### src/rtl/tempo_para_segundos.sv
// tempo_para_segundos
//   Packs a calendar breakdown (anos/meses/dias/horas/minutos/segundos, with a
//   365-day year and a 30-day month) back into a total count of seconds.
//   One field is multiplied and accumulated per clock, under a
//   start/busy/done handshake.
//
//   Optional build macro: VALIDA_CAMPOS_EN
//     defined   -> fields are range-checked when a request is accepted. An
//                  out-of-range field sets erro and skips the arithmetic.
//     undefined -> no range checks are built and erro is tied to 0.
//
// Ports
//   clk        in   clock, rising edge
//   rst_n      in   asynchronous active-low reset
//   start      in   request, accepted only in IDLE
//   anos..segundos  in [W_CAMPO]  input fields
//   busy       out  conversion in progress (states ANO..SEG)
//   done       out  one-cycle pulse, result valid
//   total_seg  out  [W_SEG] result (low W_SEG bits of the full sum)
//   ovf        out  full sum did not fit in W_SEG bits
//   erro       out  field out of range (VALIDA_CAMPOS_EN builds only)
//
// State | meaning
//   IDLE  | waiting for start
//   ANO   | acc += anos    * SEG_ANO
//   MES   | acc += meses   * SEG_MES
//   DIA   | acc += dias    * SEG_DIA
//   HORA  | acc += horas   * 3600
//   MIN   | acc += minutos * 60
//   SEG   | acc += segundos; result registered when leaving this state
//   DONE  | done pulse
module tempo_para_segundos #(
  parameter int W_SEG   = 32,
  parameter int W_CAMPO = 8,
  parameter int SEG_ANO = 31536000,
  parameter int SEG_MES = 2592000,
  parameter int SEG_DIA = 86400
) (
  input  logic               clk,
  input  logic               rst_n,
  input  logic               start,
  input  logic [W_CAMPO-1:0] anos,
  input  logic [W_CAMPO-1:0] meses,
  input  logic [W_CAMPO-1:0] dias,
  input  logic [W_CAMPO-1:0] horas,
  input  logic [W_CAMPO-1:0] minutos,
  input  logic [W_CAMPO-1:0] segundos,
  output logic               busy,
  output logic               done,
  output logic [W_SEG-1:0]   total_seg,
  output logic               ovf,
  output logic               erro
);

  // Wide enough that the worst-case sum of all six products never wraps.
  localparam int W_ACC = W_SEG + W_CAMPO + 3;

  typedef enum logic [2:0] {
    S_IDLE, S_ANO, S_MES, S_DIA, S_HORA, S_MIN, S_SEG, S_DONE
  } state_t;

  state_t             state_q, state_d;
  logic [W_ACC-1:0]   acc_q, acc_d;
  logic [W_CAMPO-1:0] anos_q, meses_q, dias_q, horas_q, min_q, seg_q;
  logic [W_CAMPO-1:0] anos_d, meses_d, dias_d, horas_d, min_d, seg_d;
  logic [W_SEG-1:0]   total_q, total_d;
  logic               ovf_q, ovf_d, erro_q, erro_d;

  logic [W_CAMPO-1:0] campo;
  logic [W_ACC-1:0]   peso;
  logic [W_ACC-1:0]   acc_soma;
  logic               campo_inv;

`ifdef VALIDA_CAMPOS_EN
  assign campo_inv = (meses   > W_CAMPO'(11)) || (dias     > W_CAMPO'(29)) ||
                     (horas   > W_CAMPO'(23)) || (minutos  > W_CAMPO'(59)) ||
                     (segundos > W_CAMPO'(59));
`else
  assign campo_inv = 1'b0;
`endif

  // A single shared multiplier: the current state selects the field and its weight.
  always_comb begin
    campo = '0;
    peso  = '0;
    case (state_q)
      S_ANO:  begin campo = anos_q;  peso = W_ACC'(SEG_ANO); end
      S_MES:  begin campo = meses_q; peso = W_ACC'(SEG_MES); end
      S_DIA:  begin campo = dias_q;  peso = W_ACC'(SEG_DIA); end
      S_HORA: begin campo = horas_q; peso = W_ACC'(3600);    end
      S_MIN:  begin campo = min_q;   peso = W_ACC'(60);      end
      S_SEG:  begin campo = seg_q;   peso = W_ACC'(1);       end
      default: ;
    endcase
    acc_soma = acc_q + (W_ACC'(campo) * peso);
  end

  always_comb begin
    state_d = state_q;
    acc_d   = acc_q;
    anos_d  = anos_q;
    meses_d = meses_q;
    dias_d  = dias_q;
    horas_d = horas_q;
    min_d   = min_q;
    seg_d   = seg_q;
    total_d = total_q;
    ovf_d   = ovf_q;
    erro_d  = erro_q;
    case (state_q)
      S_IDLE: begin
        if (start) begin
          acc_d  = '0;
          ovf_d  = 1'b0;
          erro_d = campo_inv;
          if (campo_inv) begin
            // Skip the arithmetic: SEG with all-zero fields yields a zero result next edge.
            anos_d = '0; meses_d = '0; dias_d = '0;
            horas_d = '0; min_d = '0; seg_d = '0;
            state_d = S_SEG;
          end else begin
            anos_d = anos; meses_d = meses; dias_d = dias;
            horas_d = horas; min_d = minutos; seg_d = segundos;
            state_d = S_ANO;
          end
        end
      end
      S_ANO:  begin acc_d = acc_soma; state_d = S_MES;  end
      S_MES:  begin acc_d = acc_soma; state_d = S_DIA;  end
      S_DIA:  begin acc_d = acc_soma; state_d = S_HORA; end
      S_HORA: begin acc_d = acc_soma; state_d = S_MIN;  end
      S_MIN:  begin acc_d = acc_soma; state_d = S_SEG;  end
      S_SEG: begin
        acc_d   = acc_soma;
        total_d = acc_soma[W_SEG-1:0];
        ovf_d   = |acc_soma[W_ACC-1:W_SEG];
        state_d = S_DONE;
      end
      S_DONE:  state_d = S_IDLE;
      default: state_d = S_IDLE;
    endcase
  end

  always_ff @(posedge clk or negedge rst_n) begin
    if (!rst_n) begin
      state_q <= S_IDLE;
      acc_q   <= '0;
      anos_q  <= '0;
      meses_q <= '0;
      dias_q  <= '0;
      horas_q <= '0;
      min_q   <= '0;
      seg_q   <= '0;
      total_q <= '0;
      ovf_q   <= 1'b0;
      erro_q  <= 1'b0;
    end else begin
      state_q <= state_d;
      acc_q   <= acc_d;
      anos_q  <= anos_d;
      meses_q <= meses_d;
      dias_q  <= dias_d;
      horas_q <= horas_d;
      min_q   <= min_d;
      seg_q   <= seg_d;
      total_q <= total_d;
      ovf_q   <= ovf_d;
      erro_q  <= erro_d;
    end
  end

  assign busy      = (state_q != S_IDLE) && (state_q != S_DONE);
  assign done      = (state_q == S_DONE);
  assign total_seg = total_q;
  assign ovf       = ovf_q;
  assign erro      = erro_q;

endmodule

### config.mk
export PLATFORM = asap7
export DESIGN_NAME = tempo_para_segundos
export DESIGN_NICKNAME = d
export VERILOG_FILES = /design/src/rtl/tempo_para_segundos.sv
export SDC_FILE = /design/constraint.sdc
export NUM_CORES = 1
export LEC_CHECK = 0
export BUFFER_PORTS_ARGS = -buffer_cell BUFx2_ASAP7_75t_R
export CORE_ASPECT_RATIO = 1.75
export CORE_MARGIN = 1
export CORE_UTILIZATION = 59
export CORNER = WC
export CTS_CLUSTER_DIAMETER = 25
export CTS_CLUSTER_SIZE = 40
export DETAILED_ROUTE_END_ITERATION = 10
export PLACE_DENSITY = 0.86
export SLEW_MARGIN = 10
export SYNTH_ARGS = -nofsm -noshare
export SYNTH_HDL_FRONTEND = slang
export SYNTH_SLANG_ARGS = --single-unit
### constraint.sdc
# times in ps, capacitances in fF
create_clock -name clk -period 1660 [get_ports clk]
set_clock_uncertainty 15 [all_clocks]
set_input_delay 166 -clock clk [delete_from_list [all_inputs] [get_ports clk]]
set_output_delay 166 -clock clk [all_outputs]
set_load 5 [all_outputs]
==> results of run 1 <==
-- cell usage after synthesis (all sizes together) --
cell	instances	share of area, %
AO211	2	0.25
FA	75	8.3
OAI21	16	1.0
NAND2	86	4.1
AOI211	3	0.28
AOI22	4	0.31
NOR3	1	0.086
OA222	1	0.094
OA21	96	5.3
XOR2	73	6.3
OA31	3	0.35
AO31	2	0.25
OR2	54	2.5
AND2	56	2.7
NOR2	98	4.7
MAJ	52	3.7
TIEHI	1	0.024
OA33	1	0.079
AND4	3	0.17
INV	187	4.4
AOI221	1	0.11
AO22	10	0.71
AO32	4	0.25
NAND3	4	0.35
AND3	31	1.5
OA22	7	0.55
DFFASRHQN	127	26
AOI21	16	1.0
OR3	55	2.6
OR4	17	0.94
AO21	116	5.5
XNOR2	95	8.2
TIELO	1	0.024
BUF	68	2.9
OR5	7	0.44
OAI22	41	3.2
OA211	16	1.0
-- logic make-up (layout without fill, tap and decap cells) --
logic type / count (synthesis) / count (layout) / synth area share (%)
adders and majority gates: 127 / 127 / 11.9
and+or+nand+nor: 412 / 412 / 20.0
xor gates and xnor gates: 168 / 168 / 14.5
DFF: 127 / 127 / 25.9
AOI/OAI and AO/OA: 339 / 339 / 20.2
buffers and inverters: 255 / 321 / 7.32
other: 2 / 128 / 0.0472
-- per-layer routing --
| layer | wire (um) | up-vias | track usage, % | share of wire (%) |
|---|---|---|---|---|
| M7 | 0 | - | 0 | 0 |
| M6 | 0 | 0 | 0 | 0 |
| M5 | 243 | 2 | 6.08 | 6.1 |
| M4 | 285 | 141 | 2.20 | 7.1 |
| M3 | 2300 | 798 | 29.8 | 57 |
| M2 | 1180 | 7414 | 23.0 | 29 |
| M1 | - | 4769 | - | - |
-- state kept, by name, indices dropped and copies added (netlist names) --
signal and cells:
acc_q 43, anos_q 8, dias_q 8, horas_q 8
meses_q 8, min_q 8, ovf 1, seg_q 8
state_q 3, total_seg 32
-- final cells by class --
class / instances / area [um2]
Clock buffer: 25 / 6.52
Inverter: 187 / 8.24
Tie cell: 128 / 5.60
Sequential cell: 127 / 48.1
Tap cell: 172 / 5.02
Multi-Input combinational cell: 1046 / 124
Fill cell: 1603 / 104
Clock inverter: 7 / 0.569
Timing Repair Buffer: 102 / 7.73
-- final timing paths --
path / start / to / slack [ps] / cells after the start
setup / recovery: state_q[0]$_DFFE_PN0P_ / ovf$_DFFE_PN0P_ / 63 / 25
hold / removal: rst_n / total_seg[4]$_DFFE_PN0P_ / 60 / 1
setup reg to reg: state_q[0]$_DFFE_PN0P_ / ovf$_DFFE_PN0P_ / 63 / 25
hold reg to reg: acc_q[10]$_DFFE_PN0P_ / acc_q[10]$_DFFE_PN0P_ / 70 / 1
max in group asynchronous: rst_n / acc_q[28]$_DFFE_PN0P_ / 1382 / 2
min in group clk: segundos[2] / seg_q[2]$_DFFE_PN0P_ / 65 / 2
-- stage by stage --
stage,worst slack [ps],hold slack [ps]
3_5_place_dp,80.2,69.9
3_3_place_gp,102,68.4
2_1_floorplan,143,64.9
6_report,62.9,60.3
4_1_cts,75.0,60.5
5_1_grt,25.3,60.9
==> flow_metrics.py, run 1 <==
metrics = {
    "sta": {
        "period_minus_slack_ps": 1597,
        "drv_slew": 0,
        "worst_slew_pin_slew_ps": 259,
        "fmaxAchievable_ghz": 0.626,
        "slew_headroom_pct": 19.0,
        "tns_ps": 0,
        "finalSetupViolations": 0,
        "hold_viol": 0,
        "period_share_pct": 96.2,
        "rsz0062_at_grt": "no",
    },
    "layout": {
        "drive_above_1_share_pct": 36.8,
        "fin_area_um2": 206,
        "area_growth_pct": 10.8,
        "mostFrequentLayoutCells": "183 x INVx1, 127 x DFFASRHQNx1, 127 x TIEHIx1",
        "antenna_cells": 0,
        "final_nets": 1735,
        "final_common_cell": "INVx1",
        "layout.cells.non_filler": 1794,
        "utilization_pct": 66.4,
    },
    "route": {
        "postRouteAntennaNets": 0,
        "drtPass1Iterations": 4,
        "wl_per_cell_um": 2.23,
        "drtIter0Drc": 364,
        "drc": 0,
        "vias_per_cell": 7.32,
        "routed-via-count": 13100,
        "wirelength_mm": 4.01,
    },
    "die": {
        "die_height_um": 25.5,
        "die-area_um2": 392,
        "core_area_um2": 310,
        "start_util_pct": 59.9,
        "fp-row-count": 86,
        "ios": 87,
        "die_w_um": 15.4,
    },
    "place": {
        "placed_area_um2": 198,
        "gp_congestion": 0.648,
        "placedCellCount": 1762,
        "hpwl_mm": 3.38,
        "port_buffers": 85,
    },
    "critical_path": {
        "worstPathArrival_ps": 1686,
        "crit_type": "register to register",
        "cp.required_ps": 1749,
        "slowest_delay_ps": 162,
        "path_buf_inv": 5,
        "crit_path_end_kind": "register",
        "crit_slowest_cell": "FAx1",
        "cpLargestDelayFamily": "simple AND/OR/NAND/NOR gates",
        "path_max_fanout": 22,
        "cp-start-kind": "register",
    },
    "yosys": {
        "postSynthAreaPerCell_um2": 0.130,
        "synth.distinct_cells": 44,
        "yosys_warnings": 1,
        "netlist_area_um2": 186,
        "synthCells": 1430,
        "seq_area_frac_synth_pct": 25.9,
        "ys_seq_elements": 127,
    },
    "global_routing": {
        "grt_max_degree": 97,
        "track_usage_pct": 12.6,
        "grt_pass1_vias": 12200,
        "grt.overflow.total": 0,
        "grt_pass1_wl_mm": 6.29,
    },
    "clocking": {
        "clk_pin_slew_ps": 19,
        "cts_resized": 0,
        "cts_root_buffer": "BUFx8",
        "hold_buffers": 0,
        "ctsLongestPathBuffers": 2,
        "numCtsBuffers": 17,
        "cts_setup_buffers": 0,
        "cts_tree": "built",
        "clk_latency_ps": 116,
        "htree_num_levels": 4,
        "cts.sinks": 127,
    },
    "hold_path": {
        "hp-class": "input port to async pin",
    },
    "job": {
        "max_cap_violations": 0,
    },
    "run_status": {
        "status": "complete, no violations",
    },
}
Power of run 1 is not shown: default switching activity piles up to over one toggle a cycle in this logic, so the estimate is an artifact.
==> run 2: changes to the inputs <==
--- a/config.mk
+++ b/config.mk
@@ -5,6 +5,7 @@
 export SDC_FILE = /design/constraint.sdc
 export NUM_CORES = 1
 export LEC_CHECK = 0
+export ABC_AREA = 1
 export BUFFER_PORTS_ARGS = -buffer_cell BUFx2_ASAP7_75t_R
 export CORE_ASPECT_RATIO = 1.75
 export CORE_MARGIN = 1
==> flow_metrics.py, run 2 <==
metrics = {
    "die": {
        "core_area_um2": 310,
        "start_util_pct": 59.6,
        "ios": 87,
        "die-area_um2": 390,
        "die_w_um": 15.4,
        "die_height_um": 25.4,
        "fp-row-count": 86,
    },
    "layout": {
        "largest_register_ffs": 43,
        "layout.cells.non_filler": 1881,
        "drive_above_1_share_pct": 27.7,
        "final_common_cell": "INVx1",
        "fin_area_um2": 206,
        "area_growth_pct": 11.4,
        "final_nets": 1823,
        "regMostFlops": "acc_q",
        "mostFrequentLayoutCells": "292 x INVx1, 181 x AO21x1, 143 x XOR2x2",
        "antenna_cells": 0,
        "fillCellCount": 1607,
    },
    "critical_path": {
        "path_buf_inv": 5,
        "reg2reg_from": "state_q[2]$_DFFE_PN0P_",
        "crit_slowest_cell": "DFFASRHQNx1",
        "slowest_delay_ps": 160,
        "crit_path_end_kind": "register",
        "path_max_fanout": 48,
        "crit_type": "register to register",
        "cpLargestDelayFamily": "simple AND/OR/NAND/NOR gates",
        "cp.required_ps": 1724,
        "crit_path_start": "state_q[2]$_DFFE_PN0P_",
        "worstPathArrival_ps": 1515,
        "ff2ff_setup_slack_ps": 209,
        "cp-start-kind": "register",
        "reg2reg_depth": 28,
        "crit_top_cell": "NOR2x1",
        "r2r-end": "ovf$_DFFE_PN0P_",
    },
    "clocking": {
        "cts_tree": "built",
        "ctsLongestPathBuffers": 2,
        "hold_buffers": 0,
        "clk_pin_slew_ps": 18,
        "clk_latency_ps": 116,
        "htree_num_levels": 4,
        "cts_setup_buffers": 0,
        "cts_root_buffer": "BUFx8",
        "numCtsBuffers": 17,
        "cts_resized": 0,
        "cts.sinks": 127,
    },
    "yosys": {
        "ys_seq_elements": 127,
        "async_reset_ff_share_pct": 100,
        "netlist_area_um2": 185,
        "synth_comb_area_leader": "simple AND/OR/NAND/NOR gates",
        "synthCells": 1501,
        "yosys-top-cells-area": "DFFASRHQNx1 26%, XOR2x2 12%, AO21x1 8.6%, FAx1 8.3%, INVx1 7.0%",
        "synth-xor-area-share_pct": 14.7,
        "ys.flop_type": "DFFASRHQNx1",
        "seq_area_frac_synth_pct": 26.1,
        "synth.distinct_cells": 43,
        "synth_top_area_share_pct": 26.1,
        "synth_compound_area_share_pct": 18.6,
        "synth-simple-area-share_pct": 22.7,
        "postSynthAreaPerCell_um2": 0.123,
        "yosysTopAreaCell": "DFFASRHQNx1",
        "synthAdderAreaFrac_pct": 8.87,
        "yosys_warnings": 1,
        "synthTopCellsByCount": "294 x INVx1, 181 x AO21x1, 143 x XOR2x2",
        "synth.most_common_cell": "INVx1",
    },
    "sta": {
        "worst_slew_pin_slew_ps": 223,
        "finalSetupViolations": 0,
        "rsz0062_at_grt": "no",
        "drv_slew": 0,
        "hold_ws_ps": 67.1,
        "fmaxAchievable_ghz": 0.689,
        "slew_headroom_pct": 30.4,
        "hold_viol": 0,
        "period_minus_slack_ps": 1451,
        "tns_ps": 0,
        "period_share_pct": 87.4,
    },
    "place": {
        "gp_congestion": 0.620,
        "hpwl_mm": 3.46,
        "port_buffers": 85,
        "placedCellCount": 1850,
        "placed_area_um2": 199,
    },
    "route": {
        "routed-via-count": 12900,
        "wirelength_mm": 4.03,
        "drtIter0Drc": 223,
        "wl_per_cell_um": 2.14,
        "drc": 0,
        "postRouteAntennaNets": 0,
        "vias_per_cell": 6.86,
        "drtPass1Iterations": 5,
    },
    "hold_path": {
        "worstHoldStart": "segundos[1]",
        "hold_depth": 2,
        "hold_end": "seg_q[1]$_DFFE_PN0P_",
        "hp-class": "input port to register",
    },
    "global_routing": {
        "track_usage_pct": 13.1,
        "grt_pass1_vias": 12700,
        "grt_pass1_wl_mm": 6.32,
        "grt_max_degree": 70,
        "grt.overflow.total": 0,
    },
    "run_status": {
        "status": "complete, no violations",
    },
    "job": {
        "max_cap_violations": 0,
    },
}
==> run 2: stage by stage <==
stage               worst slack, ps  utilization, %
floorplan                       380               -
global placement                248            64.1
detailed placement              226            64.1
CTS                             220            66.4
global route                    147            66.4
finish                          209            66.4
==> run 2: kinds of logic (layout without fill, tap and decap cells) <==
group / Yosys count / count (layout)
AND/OR/NAND/NOR: 447 / 447
buffers and inverters: 341 / 423
AO/OA/AOI/OAI: 332 / 332
XOR/XNOR: 169 / 169
flip-flops: 127 / 127
adder cells (fa/ha/maj): 83 / 83
other: 2 / 128
==> run 2: worst register-to-register path: cells and delay by family (launching register included) <==
kind,cells,stage delay (ps)
AOI/OAI and AO/OA,6,185
buffers and inverters,5,169
and+or+nand+nor,11,459
adders and majority gates,3,242
xor gates and xnor gates,3,187
DFF,1,160
==> run 2: layer usage <==
layer,GRT usage [%],routed length (um)
M4,2.36,324
M3,30.9,2320
M5,6.78,284
M2,22.8,1100
M7,0,0
M6,0,0
==> run 2: area by class of cell <==
cell class | instances | area (um2) | share of cell area [%]
Clock inverter | 10 | 0.933 | 0.454
Clock buffer | 21 | 6.09 | 2.96
Sequential cell | 127 | 48.1 | 23.4
Tap cell | 172 | 5.02 | 2.44
Timing Repair Buffer | 94 | 6.98 | 3.40
Inverter | 298 | 13.2 | 6.41
Multi-Input combinational cell | 1031 | 120 | 58.2
Tie cell | 128 | 5.60 | 2.72
==> run 2: worst max path at each step <==
stage / end / cells past startpoint
floorplan: ovf$_DFFE_PN0P_ / 27
global placement: total_seg[28]$_DFFE_PN0P_ / 26
detailed placement: ovf$_DFFE_PN0P_ / 28
CTS: ovf$_DFFE_PN0P_ / 28
global route: ovf$_DFFE_PN0P_ / 28
finish: ovf$_DFFE_PN0P_ / 28
Power of run 2 is left out for the same reason.
==> run 3: changes to the inputs <==
--- a/config.mk
+++ b/config.mk
@@ -9,12 +9,12 @@
 export BUFFER_PORTS_ARGS = -buffer_cell BUFx2_ASAP7_75t_R
 export CORE_ASPECT_RATIO = 1.75
 export CORE_MARGIN = 1
-export CORE_UTILIZATION = 59
+export CORE_UTILIZATION = 56
 export CORNER = WC
 export CTS_CLUSTER_DIAMETER = 25
 export CTS_CLUSTER_SIZE = 40
 export DETAILED_ROUTE_END_ITERATION = 10
-export PLACE_DENSITY = 0.86
+export PLACE_DENSITY = 0.85
 export SLEW_MARGIN = 10
 export SYNTH_ARGS = -nofsm -noshare
 export SYNTH_HDL_FRONTEND = slang
==> constraint.sdc (replaced) <==
# times in ps, capacitances in fF
create_clock -name clk -period 1170 [get_ports clk]
set_clock_uncertainty 15 [all_clocks]
set_input_delay 117 -clock clk [delete_from_list [all_inputs] [get_ports clk]]
set_output_delay 117 -clock clk [all_outputs]
set_load 5 [all_outputs]
==> flow_metrics.py, run 3 (synthesis gave the netlist of run 2 again) <==
metrics = {
    "clocking": {
        "numCtsBuffers": 17,
        "cts_tree": "built",
        "htree_num_levels": 4,
        "clk_latency_ps": 116,
        "ctsLongestPathBuffers": 2,
        "cts_root_buffer": "BUFx8",
        "cts.sinks": 127,
        "clk_pin_slew_ps": 18,
    },
    "route": {
        "postRouteAntennaNets": 0,
        "wl_m4_um": 378,
        "routed-via-count": 14500,
        "drtPass1Iterations": 4,
        "vias_per_cell": 6.65,
        "m3_length_mm": 2.66,
        "drtIter0Drc": 297,
        "wl_m2_mm": 1.20,
        "wirelength_mm": 4.59,
        "drc": 0,
        "wl_per_cell_um": 2.10,
    },
    "critical_path": {
        "worstPathArrival_ps": 1326,
        "path_buf_inv": 5,
        "path_max_fanout": 6,
        "crit_top_cell": "AO21x1",
        "cpLargestDelayFamily": "simple AND/OR/NAND/NOR gates",
        "cp-start-kind": "register",
        "crit_path_end_kind": "register",
        "crit_type": "register to register",
        "slowest_delay_ps": 91,
        "cp.required_ps": 1234,
        "crit_slowest_cell": "DFFASRHQNx1",
    },
    "layout": {
        "layout.area.seq_um2": 48.1,
        "mostFrequentLayoutCells": "314 x BUFx2, 272 x INVx1, 180 x AO21x1",
        "area_growth_pct": 25.9,
        "final_nets": 2119,
        "antenna_cells": 0,
        "utilization_pct": 71.6,
        "multi_input_area_um2": 122,
        "regMostFlops": "acc_q",
        "drive_above_1_share_pct": 40.6,
        "largest_register_ffs": 43,
        "final_common_cell": "BUFx2",
        "fillCellCount": 1411,
    },
    "job": {
        "max_cap_violations": 0,
    },
    "sta": {
        "layout_setup_ws_ps": -92.2,
        "fmaxAchievable_ghz": 0.792,
        "rsz0062_at_grt": "yes",
        "tns_ps": -2670,
        "period_minus_slack_ps": 1262,
        "finalSetupViolations": 50,
        "period_share_pct": 108,
        "hold_viol": 0,
        "slew_headroom_pct": 18.9,
        "hold_ws_ps": 7.89,
        "worst_slew_pin_slew_ps": 260,
        "drv_slew": 0,
    },
    "place": {
        "port_buffers": 85,
        "gp_congestion": 0.621,
        "post-place-ws_ps": -107,
        "hpwl_mm": 3.77,
    },
    "global_routing": {
        "grt.overflow.total": 0,
        "grt_pass1_wl_mm": 6.96,
        "grt_pass1_vias": 14100,
        "grt_max_degree": 72,
        "track_usage_pct": 13.7,
    },
    "hold_path": {
        "hp-class": "input port to async pin",
    },
    "run_status": {
        "status": "finished, violations left",
        "failed_checks": "negative setup slack",
    },
    "die": {
        "start_util_pct": 56.8,
        "die_w_um": 15.7,
        "ios": 87,
        "die_height_um": 26.0,
        "fp-row-count": 88,
        "core_area_um2": 325,
        "die-area_um2": 409,
    },
}
==> run 3: cell types whose count changed in the layout (fill, tap and decap cells not counted), moves of 17 or more <==
cell,delta
INVx2,+19
BUFx6f,+21
BUFx2,+223
INVx1,-20
AND2x2,-17
AND2x4,+17
BUFx3,+53
==> run 3: layout make-up <==
type,count,area share [%]
Sequential cell,127,20.7
Multi-Input combinational cell,1031,52.5
Inverter,298,5.81
Timing Repair Buffer,390,13.3
Clock inverter,10,0.389
Clock buffer,22,2.70
Tap cell,176,2.21
Tie cell,128,2.41
==> run 3: final timing paths <==
kind | start | to | slack, ps | depth (start not counted)
min in group clk | segundos[1] | seg_q[1]$_DFFE_PN0P_ | 18 | 2
worst max register to register | state_q[1]$_DFFE_PN0P_ | ovf$_DFFE_PN0P_ | -92 | 29
worst min-delay path | rst_n | anos_q[7]$_DFFE_PN0P_ | 8 | 1
worst min register to register | acc_q[40]$_DFFE_PN0P_ | acc_q[40]$_DFFE_PN0P_ | 69 | 1
max in group asynchronous | rst_n | total_seg[4]$_DFFE_PN0P_ | 918 | 2
worst max-delay path | state_q[1]$_DFFE_PN0P_ | ovf$_DFFE_PN0P_ | -92 | 29
==> run 3: metrics by stage <==
stage | std cells | cell area (um2)
final | 2182 | 232
after global routing | 2182 | 232
after CTS | 2162 | 229
after detailed placement | 2086 | 217
after global placement | 2086 | 217
after floorplan | 1627 | 191
==> run 3: timing repair <==
action / CTS / global route
pin swaps: 62 / 59
hold buffers: 0 / 0
cloned: 0 / 0
setup buffers: 45 / 22
resized for setup: 45 / 47
setup endpoints to repair: 47 / 55
==> run 3: layer usage <==
metal  share of wire (%)  vias up  global-route usage (%)
M1                     -     5405                       -
M2                    26     8037                    22.8
M3                    58      891                    32.9
M4                   8.2      175                    2.70
M5                   7.5        0                    7.69
M6                     0        0                       0
M7                     0        -                       0
==> run 3: worst register-to-register path, delay by kind of cell, from the launching register on <==
kind                       cells  stage delay (ps)
buffers and inverters          5              195
AOI/OAI and AO/OA              9              311
xor gates and xnor gates       2              106
adders and majority gates      2              150
and+or+nand+nor               11              359
DFF                            1               91
Power of run 3 is left out for the same reason.
